**src/rtl/updown_mod_counter.sv**
```systemverilog
// Up/down modulo counter with load, wrap or saturate at the limits,
// registered status outputs and sticky overflow/underflow/load-error flags.
module updown_mod_counter #(
    parameter int unsigned WIDTH     = 3,
    parameter int unsigned MAX_COUNT = 2**WIDTH-1,
    parameter bit          SATURATE  = 1'b0
) (
    input  logic             clk,
    input  logic             rst,
    input  logic             ld,
    input  logic             inc,
    input  logic             dec,
    input  logic             clr_flags,
    input  logic [WIDTH-1:0] data_in,
    output logic [WIDTH-1:0] data_out,
    output logic             at_max,
    output logic             at_zero,
    output logic             wrap,
    output logic             ovf,
    output logic             unf,
    output logic             ld_err
);

    localparam logic [WIDTH-1:0] MAX_V = MAX_COUNT[WIDTH-1:0];
    localparam logic [WIDTH:0]   MAX_X = {1'b0, MAX_V};

    logic [WIDTH-1:0] cnt_q, cnt_d;
    logic             at_max_q, at_zero_q, wrap_q;
    logic             ovf_q, unf_q, ld_err_q;
    logic             wrap_d, ovf_set, unf_set, ld_err_set;
    logic [WIDTH:0]   cnt_x, up_x, dn_x;

    assign cnt_x = {1'b0, cnt_q};
    assign up_x  = cnt_x + {{WIDTH{1'b0}}, 1'b1};
    assign dn_x  = cnt_x - {{WIDTH{1'b0}}, 1'b1};

    always_comb begin
        cnt_d      = cnt_q;
        wrap_d     = 1'b0;
        ovf_set    = 1'b0;
        unf_set    = 1'b0;
        ld_err_set = 1'b0;
        if (ld) begin
            if ({1'b0, data_in} > MAX_X) begin
                cnt_d      = MAX_V;
                ld_err_set = 1'b1;
            end else begin
                cnt_d = data_in;
            end
        end else if (inc && dec) begin
            cnt_d = cnt_q;
        end else if (inc) begin
            if (cnt_x == MAX_X) begin
                ovf_set = 1'b1;
                if (!SATURATE) begin
                    cnt_d  = '0;
                    wrap_d = 1'b1;
                end
            end else begin
                cnt_d = up_x[WIDTH-1:0];
            end
        end else if (dec) begin
            if (cnt_q == '0) begin
                unf_set = 1'b1;
                if (!SATURATE) begin
                    cnt_d  = MAX_V;
                    wrap_d = 1'b1;
                end
            end else begin
                cnt_d = dn_x[WIDTH-1:0];
            end
        end
    end

    // Status bits derive from cnt_d so they line up with the new data_out.
    always_ff @(posedge clk) begin
        if (rst) begin
            cnt_q     <= '0;
            at_max_q  <= 1'b0;
            at_zero_q <= 1'b1;
            wrap_q    <= 1'b0;
            ovf_q     <= 1'b0;
            unf_q     <= 1'b0;
            ld_err_q  <= 1'b0;
        end else begin
            cnt_q     <= cnt_d;
            at_max_q  <= (cnt_d == MAX_V);
            at_zero_q <= (cnt_d == '0);
            wrap_q    <= wrap_d;
            ovf_q     <= ovf_set    | (ovf_q    & ~clr_flags);
            unf_q     <= unf_set    | (unf_q    & ~clr_flags);
            ld_err_q  <= ld_err_set | (ld_err_q & ~clr_flags);
        end
    end

    assign data_out = cnt_q;
    assign at_max   = at_max_q;
    assign at_zero  = at_zero_q;
    assign wrap     = wrap_q;
    assign ovf      = ovf_q;
    assign unf      = unf_q;
    assign ld_err   = ld_err_q;

endmodule

```
**config.mk**
```make
export PLATFORM = asap7
export DESIGN_NAME = updown_mod_counter
export DESIGN_NICKNAME = d
export VERILOG_FILES = /design/src/rtl/updown_mod_counter.sv
export SDC_FILE = /design/constraint.sdc
export NUM_CORES = 1
export LEC_CHECK = 0
export BUFFER_PORTS_ARGS = -buffer_cell BUFx2_ASAP7_75t_R
export CAP_MARGIN = 5
export CORE_AREA = 1 1 5.1 5.3
export CORNER = TC
export DETAILED_ROUTE_END_ITERATION = 10
export DIE_AREA = 0 0 6.1 6.3
export PLACE_DENSITY_LB_ADDON = 0.12
export SYNTH_ARGS = -nofsm -noshare
export SYNTH_HDL_FRONTEND = slang
export SYNTH_SLANG_ARGS = --single-unit
```
**constraint.sdc**
```tcl
# times in ps, capacitances in fF
create_clock -name clk -period 383 [get_ports clk]
set_input_delay 76.6 -clock clk [delete_from_list [all_inputs] [get_ports clk]]
set_output_delay 76.6 -clock clk [all_outputs]
set_load 0.5 [all_outputs]
```
# After elaboration in Yosys (flattened, before gate mapping)
# Index checks and enable logic that the tools add are counted.
# totals
output_inout_bits	9
elab_cells	37
input_bits	9
reg_bits	9
# classes
n_reduce_logical	4
eq_ne	2
muxes	16
n_addsub	2
n_bitwise	6
# op_table
op	count
$mux W3	6
$mux W1	10
$eq A3 B3 Y1 const B	2
$logic_not A3 Y1	2
$add A3 B1 Y3 const B	1
$and A1 B1 Y1	3
$reduce_or A3 Y1	1
$sub A3 B1 Y3 const B	1
$or A1 B1 Y1	2
$logic_and A1 B1 Y1	1
$not A1 Y1	1

# Depth between registers and ports, before layout
# Gate-level depths: netlist of the first run.
# depth
word_depth	7
ltp_mapped	5
ltp_nobuf	5

# Worst setup path after synthesis of the first run
# No wires, ideal clock.
# synth_timing
path_type	input to register
startpoint	input dec
endpoint	register at_zero_q, in the netlist at_zero
n_path_buf	0
t_arrival_ps	226.4
setup_ps	6.8
required_ps	376.2
cell_stages	5
path_slack_ps	149.8
path_cell_list	INVx1 OR4x1 AND4x2 OR4x1 OA211x2
# synth_between
elab_chain_len	5
# synth_lines
item	line	source
from (decl)	12	input logic dec,
$mux W3	62	end else if (dec) begin
$mux W3	52	end else if (inc) begin
$mux W3 *	50	end else if (inc && dec) begin
$mux W3 *	43	if (ld) begin
$logic_not A3 Y1 *	88	at_zero_q <= (cnt_d == '0);
to (signal assigned)	88	
to (decl)	28	logic at_max_q, at_zero_q, wrap_q;
# Mark *: on every way between the ends. The rest lies on a longest branch, timed or not.
# A chain may end at the register's enable or synchronous reset.

# Worst setup path after layout of the first run
# layout_timing
startpoint	register cnt_q[1], in the netlist data_out[1]
endpoint	register at_zero_q, in the netlist at_zero
# layout_between
elab_chain_len	7
# layout_lines
item	line	source
from (decl)	27	logic [WIDTH-1:0] cnt_q, cnt_d;
from (signal assigned)	86	cnt_q <= cnt_d;
$sub A3 B1 Y3 / $logic_not A3 Y1 (equally long branches)	35, 63	
$mux W3	63	if (cnt_q == '0) begin
$mux W3	62	
$mux W3	52	
$mux W3 *	50	
$mux W3 *	43	
$logic_not A3 Y1 *	88	
# Marks and branches as above.

==> impl.org, run 1 <==
** Cells and area
- Layout cell share with drive strength beyond 1 :: 40.54%
- Post-Layout Cell Count :: 104
- In the final design database the tool counted 84 nets.
- Fillers :: 112
- The area growth from synthesis to layout is 38.15%.
- Cells fill 54.40% of the core in the end.
- 0 antenna diodes ended up in the layout.

** Global route
- Vias in the first global route :: 505
- For this run the aggregate overflow at the end of global routing stands at 0.
- Entering global routing, the biggest net connects 9 pins.
- GRT Util Overall :: 4.002%
- The first global-routing pass estimated 188 µm of wire.

** STA
- Setup violations remaining at the end of the flow were counted as 0.
- In the post-route analysis, the smallest setup slack over all paths is 152.2 ps.
- Count of final hold-check violations :: 0
- Based on the critical path, the design can be clocked at up to 4332 MHz.
- For the final routed database, the setup TNS stands at 0 ps.
- The worst pin sits at a relative slew slack of 82.89%.
- RSZ-0062 raised after global routing :: false
- Of the available clock period, the critical path in the final layout requires 60.27%.
- The clock period could shrink to 230.8 ps.
- Count of pins over their slew limit :: 0
- The clock arrives with 2.949 ps of skew.
- Final Hold Slack :: 59.39 ps
- Worst Max-Slew Pin Slew :: 54.74 ps

** Placed design
- Routability-driven placement finished with a final weighted congestion of 0.4944.
- In this run, placement finished with an instance count of 100.
- In this run the tool buffered the top-level ports with 17 buffer cells.
- Timing analysis after detailed placement gives a worst setup slack of 119.6 ps.
- After legalization and detailed placement, the total HPWL measured 93.60 µm.

** Power and ir drop
- Of the total power, the share spent switching nets is 23.80%.
- Of the total power, registers draw 42.8%.
- Worst VDD drop :: 0.001683 V
- Internal portion of total power :: 55.42 µW
- Power share of the clock group :: 39.8%
- Ratio of total power to cell area :: 8152 mW/mm²
- The analysis attributes to cell leakage a power of 0.007026 µW.
- Combinational logic burns 17.4% of the power.
- For this design the total switching power over the nets is 17.31 µW.

** Critical path
- The critical path is of the register to register type.
- For flop-to-flop paths, the worst setup slack is 152 ps.
- Data arrival time of the critical path :: 266 ps
- Crit path max fanout :: 3
- The worst setup path is launched from a register.
- STA classifies the critical path endpoint as a register.
- Worst endpoint required time :: 418 ps

** Synthesis
- Synth cell types :: 20
- The cell area that synthesis handed to floorplanning was 6.459 µm².
- After technology mapping, the gate count stands at 54.
- Of the synthesized area, sequential elements account for 40.63%.
- For this run, the number of Yosys warnings is 1.
- Syn_area_per_cell :: 0.1196 µm²
- Number of nets produced by synthesis :: 63
- For this run, the leading register cell type out of synthesis is DFFHQNx1_ASAP7_75t_R.
- Async set-reset flop share out of synthesis :: 0%
- Number of synthesized register bits :: 9

** CTS
- The clock reaches the later pin of the worst-skew pair after 39 ps.
- Buffers inserted during clock tree synthesis total 3.
- TritonCTS built the clock tree.
- Sink count of the clock tree :: 9
- Buffer count from post-CTS setup fixing :: 0
- The root buffer cell chosen for the clock tree is BUFx2_ASAP7_75t_R.
- Hold buffer count at cts :: 0
- The number of gates resized after CTS was 0.
- Maximum buffer depth of the clock tree :: 2
- In this run the number of H-tree levels came out at 1.
- Clock edge transition at the registers on the reported setup and hold paths :: 20 ps

** Status
- Outcome :: finished, final reports clean

** Detailed routing
- Highest routed layer :: M5
- The final route contains 516 vias.
- Number of detailed-route iterations in the first pass :: 2
- Final antenna-violating net count :: 0
- Detail-routed net length per standard cell :: 1.096 µm
- After detailed routing, the wire length on M2 is 46 µm.
- In the routed design, unresolved DRC markers number 0.
- Number of vias per cell after detailed routing :: 4.962
- The detailed router finished its first iteration with 5 violations.
- After detailed routing, the M4 layer carries 12 µm of wire.
- M3 routed wirelength :: 45 µm
- The final layout contains routed wiring with a total length of 114 µm.

** Floorplanning
- Once the floorplan was initialized, standard cells occupied 39.38% of the core.
- Placeable Area :: 16.40 µm²
- The floorplan step defined a die boundary enclosing 38.43 µm².
- Row count :: 15
- Die extent in x :: 6.100 µm
- From bottom edge to top edge, the die measures 6.300 µm.
- For this design the top-level I/O count stands at 18.

** Flow run
- Max-cap violations in this run came to 0.

** Min path
- The tightest min-delay check is of the input port to register type.
[routing by layer]
| layer | up-vias | global-route usage (%) |
|---|---|---|
| M5 | 0 | 3.373 |
| M3 | 24 | 6.184 |
| M4 | 16 | 2.752 |
| M2 | 263 | 7.897 |
| M7 | - | 0 |
| M1 | 213 | - |
| M6 | 0 | 0 |
[kinds of logic (layout without fill, tap and decap cells)]
| logic type | count (synthesis) | count (layout) | share of synthesized area, % |
|---|---|---|---|
| simple gates | 18 | 18 | 25.96 |
| compound gates | 8 | 8 | 15.35 |
| flops | 9 | 9 | 40.63 |
| xor+xnor | 2 | 2 | 4.966 |
| buf+inv | 17 | 37 | 13.09 |
[Yosys cell counts, types with 2 or more instances]
master                instances  area (µm²)
NOR2x1_ASAP7_75t_R            5      0.4374
DFFHQNx1_ASAP7_75t_R          9       2.624
OR4x1_ASAP7_75t_R             4      0.4082
OA21x2_ASAP7_75t_R            2      0.2041
AO21x1_ASAP7_75t_R            2      0.1750
OR3x1_ASAP7_75t_R             5      0.4374
INVx1_ASAP7_75t_R            14      0.6124
[stage by stage]
step / instance area (µm²) / power [µW]
2_1_floorplan: 6.459 / 40.42
3_3_place_gp: 8.500 / 44.84
3_5_place_dp: 8.500 / 44.85
4_1_cts: 8.923 / 73.08
5_1_grt: 8.923 / 74.88
6_report: 8.923 / 72.74
[state kept, by name, summed over array words and instances (netlist names)]
register,cells
ovf,1
at_max,1
wrap,1
at_zero,1
ld_err,1
unf,1
data_out,3
[path summary, 6_finish.rpt]
check | from | to | cells past startpoint
max | data_out[1] | at_zero | 5
min | rst | wrap | 2
max reg2reg | data_out[1] | at_zero | 5
min reg2reg | ld_err | ld_err | 2
[cell type report]
type	count	area [µm²]	area share (%)
tap	30	0.8748	9.804
timing repair buffer	17	1.239	13.89
clock buffer	4	0.4228	4.739
multi-input combinational	28	2.989	33.50
sequential	9	2.624	29.41
inverter	16	0.7727	8.660
[layout by cell type, fill, tap and decap left out]
| cell type | n |
|---|---|
| INVx3_ASAP7_75t_R | 1 |
| NAND2x1_ASAP7_75t_R | 1 |
| INVx4_ASAP7_75t_R | 1 |
| OR4x1_ASAP7_75t_R | 4 |
| OR3x1_ASAP7_75t_R | 5 |
| AO21x1_ASAP7_75t_R | 2 |
| AND4x1_ASAP7_75t_R | 1 |
| OA21x2_ASAP7_75t_R | 2 |
| BUFx2_ASAP7_75t_R | 20 |
| BUFx10_ASAP7_75t_R | 1 |
| AOI21x1_ASAP7_75t_R | 1 |
| AOI221x1_ASAP7_75t_R | 1 |
| OA211x2_ASAP7_75t_R | 1 |
| AOI211x1_ASAP7_75t_R | 1 |
| AND2x2_ASAP7_75t_R | 1 |
| XOR2x2_ASAP7_75t_R | 1 |
| INVx1_ASAP7_75t_R | 14 |
| XNOR2x2_ASAP7_75t_R | 1 |
| DFFHQNx1_ASAP7_75t_R | 9 |
| NOR2x1_ASAP7_75t_R | 5 |
| AND4x2_ASAP7_75t_R | 1 |
[power by group through the flow]
stage	logic (µW)	registers [µW]	clock network, µW
final	12.7	31.1	29.0
after global routing	13.3	31.2	30.4
after CTS	12.8	31.1	29.2
after detailed placement	12.7	32.1	0
after global placement	12.7	32.1	0
after floorplan	8.44	32.0	0
[critical path, stage by stage (launching register included)]
cell,delay (ps)
DFFHQNx1_ASAP7_75t_R,68
INVx4_ASAP7_75t_R,12
OR4x1_ASAP7_75t_R,44
AND4x2_ASAP7_75t_R,26
OR4x1_ASAP7_75t_R,39
OA211x2_ASAP7_75t_R,39
Note: power is estimated with default switching activity, not from simulation.
==> run 2, diff against run 1 <==
Clock period 383 ps to 205 ps, I/O delays scaled along.
==> run 2 against run 1 <==
Effect of this change: the flow now finishes with violations (setup timing); die area is the same; sequential power increased by 87%; largest cell class unchanged; fmax up 3.3%; total power is 71% higher; critical path depth unchanged; via count increased by 6.2%; design area is 5.2% higher; utilization grew 2.8 points; clock power increased by 31%; wire length rose by 2.6%; clock skew decreased by 1.3 ps.
==> impl.org, run 2 (same netlist as run 1, synthesis figures left out) <==
** Critical path
- The worst-path maximum fanout came to 3 (unchanged).
- The largest stage delay on the critical path is 68 ps (about the same).
- Data arrival time of the critical path :: 258 ps (was 266 ps)
- Buffers & Inverters on Critical Path :: 1 (unchanged)
- The standard cell with the maximum stage delay on the critical path was DFFHQNx1_ASAP7_75t_R (unchanged).
- Worst setup path startpoint :: data_out[1] (unchanged)
- Critical-path cell list: INVx4, OR4x1, AND4x2, OR4x1, OA211x2 (unchanged).
- The required time at the worst-slack endpoint is 240 ps (was 418 ps).
- Cell type with the highest occurrence count on the critical path :: OR4x1_ASAP7_75t_R (unchanged)
- Crit. End Element :: register (unchanged)
- The reg-to-reg setup timing slack is -18 ps (was 152 ps).
- The category of the critical setup timing path is register to register (unchanged).
- The startpoint class of the critical path is a register (unchanged).
- Largest delay contributor family on the critical path :: simple AND/OR/NAND/NOR gates (unchanged)
- The startpoint of the lowest-slack register-to-register path is data_out[1] (unchanged).

** Global route
- The wire length of the first global-routing pass is 197 µm (was 188 µm).
- The maximum number of pins on one net before global-route repair is 8 (was 9).
- The total routing usage reported by global routing is 4.253% (was 4.002%).
- The remaining global-route overflow came to 0 (unchanged).
- The via count of the first global-routing pass came to 538 (was 505).

** Detailed routing
- Final wirelength :: 117 µm (was 114 µm)
- The per-cell via count in the routed design is 4.982 (was 4.962).
- The overall via count from detail_route came to 548 (was 516).
- Detail-routed net length per standard cell :: 1.064 µm (was 1.096 µm)
- The DRC violation count after routing was 0 (unchanged).
- The number of DRC markers in iteration 0 was 0 (was 5).
- The number of detailed-routing iterations run before antenna repair was 1 (was 2).
- Final antenna-violating net count :: 0 (unchanged)

** STA
- Final setup TNS :: -41.06 ps (was 0 ps)
- Final setup margin :: -18.44 ps (was 152.2 ps)
- The share of the cycle needed by the critical path after routing is 109.0% (was 60.27%).
- RSZ-0062 raised after global routing: true (was false).
- The number of slew-limit violations in the final report was 0 (unchanged).
- The count of endpoints failing setup in the final report was 3 (was 0).
- Maximum frequency from static timing analysis :: 4475 MHz (was 4332 MHz)
- Relative slew slack :: 83.98% (was 82.89%)
- Clock skew :: 1.657 ps (was 2.949 ps)
- The final number of hold-violating endpoints is 0 (unchanged).
- The post-route minimum period is 223.4 ps (was 230.8 ps).
- Final Hold Slack :: 24.03 ps (was 59.39 ps)
- The measured slew at the worst slew-check pin came to 51.26 ps (was 54.74 ps).

** Floorplanning
- Placeable Area :: 16.40 µm² (unchanged)
- Die Ht :: 6.300 µm (unchanged)
- Area of the die :: 38.43 µm² (unchanged)
- The floorplan die width was 6.100 µm (unchanged).
- Row count :: 15 (unchanged)
- Initial Utilization :: 39.38% (unchanged)
- The number of top-level design ports is 18 (unchanged).

** Status
- The final reports fail on setup timing.
- Outcome: complete, but fails checks (was finished, final reports clean).

** CTS
- The number of buffers on the longest clock path is 2 (unchanged).
- The clock buffer count from CTS came to 3 (unchanged).
- The clock root buffer was BUFx2_ASAP7_75t_R (unchanged).
- The clock transition at the register clock pins on the worst setup and hold paths after CTS was 18 ps (was 20 ps).
- TritonCTS clock tree :: built (unchanged)
- Sink count of the clock tree :: 9 (unchanged)
- The total of hold buffers inserted after clock tree synthesis was 0 (unchanged).
- The insertion delay of the later-clocked pin in the worst-skew pair is 39 ps (about the same).
- The H-tree depth came to 1 (unchanged).

** Power and ir drop
- Ratio of total power to cell area :: 13240 mW/mm² (was 8152 mW/mm²)
- The switching power of the nets is 32.82 µW (was 17.31 µW).
- Worst VDD drop :: 0.002625 V (was 0.001683 V)
- The switching share of power came to 26.41% (was 23.80%).
- Leakage power total :: 0.007639 µW (was 0.007026 µW)
- Part of the power in registers :: 46.8% (was 42.8%)
- Combinational share of power :: 22.5% (was 17.4%)
- Power share of the clock group :: 30.7% (was 39.8%)
- Internal portion of total power :: 91.45 µW (was 55.42 µW)

** Placed design
- The number of port buffers was 17 (unchanged).
- The sum of net half-perimeters after detailed placement was 97.40 µm (was 93.60 µm).
- The weighted congestion at the end of routability-driven global placement came to 0.4911 (was 0.4944).

** Cells and area
- Layout cell share with drive strength beyond 1 :: 46.25% (was 40.54%)
- Area growth syn-to-layout :: 45.37% (was 38.15%)
- Fillers :: 106 (was 112)
- Highest-count cells in the layout ignoring fill and taps :: 21 x BUFx2_ASAP7_75t_R, 13 x INVx1_ASAP7_75t_R, 9 x DFFHQNx1_ASAP7_75t_R (was 20 x BUFx2_ASAP7_75t_R, 14 x INVx1_ASAP7_75t_R, 9 x DFFHQNx1_ASAP7_75t_R, 5 x OR3x1_ASAP7_75t_R, 5 x NOR2x1_ASAP7_75t_R)
- The most frequent standard cell in the layout excluding fill and tap cells was BUFx2_ASAP7_75t_R (unchanged).
- The final layout net count was 90 (was 84).
- The number of flip-flops under the largest register name is 3 (unchanged).
- The number of diodes added for antenna fixing was 0 (unchanged).

** Min path
- The worst hold path startpoint was clr_flags (was rst).
- The type of the tightest min-delay check is input port to register (unchanged).

** Flow run
- Max-cap viol count :: 0 (unchanged)
## run 2: stage by stage
stage / setup slack, ps / cell area [µm²] / total power, µW / util (%) / std cells
6_report: -18.44 / 9.390 / 124.3 / 57.24 / 110
5_1_grt: -23.33 / 9.390 / 129.3 / 57.24 / 110
4_1_cts: -19.37 / 9.287 / 124.7 / 56.62 / 109
3_5_place_dp: -21.50 / 8.996 / 87.19 / 54.84 / 105
3_3_place_gp: -22.53 / 8.996 / 87.25 / 54.84 / 105
2_1_floorplan: -16.01 / 6.459 / 75.51 / - / 54
## run 2: worst paths after layout
check                 end  cells past startpoint
setup reg to reg  at_zero                      5
hold / removal     ld_err                      3
setup / recovery  at_zero                      5
hold reg to reg    ld_err                      2
## run 2: cell type report
cell class	instances	area (µm²)	share of cell area (%)
clock buffers	4	0.2916	3.106
inverters	16	0.7873	8.385
multi-input cells	28	2.989	31.83
flip-flops and latches	9	2.624	27.95
well taps	30	0.8748	9.317
repair buffers	23	1.823	19.41
## run 2: what timing repair did
action                                  in CTS  in global routing
gates resized for setup                      0                  1
endpoints found under the setup margin       3                  4
setup buffers                                0                  1
hold endpoints to repair                     0                  0
pin swaps                                    4                  2
## run 2: per-layer routing
metal / routed length, µm / share of wire (%) / GRT usage (%)
M2: 40 / 34 / 7.906
M3: 50 / 43 / 6.916
M4: 16 / 14 / 2.867
M5: 10 / 8.5 / 3.700
M6: 0 / 0 / 0
M7: 0 / 0 / 0
## run 2: power groups by stage
stage               clock (µW)  sequential, µW  combinational [µW]
finish                    38.1            58.2                27.9
floorplan                    0            59.7                15.8
CTS                       39.1            58.2                27.3
detailed placement           0            60.0                27.2
global route              41.7            58.2                29.4
global placement             0            60.0                27.2
## run 2: tightest hold or removal path, cell delays in order
cell and delay, ps:
BUFx2_ASAP7_75t_R 15, OR3x1_ASAP7_75t_R 15, INVx1_ASAP7_75t_R 7
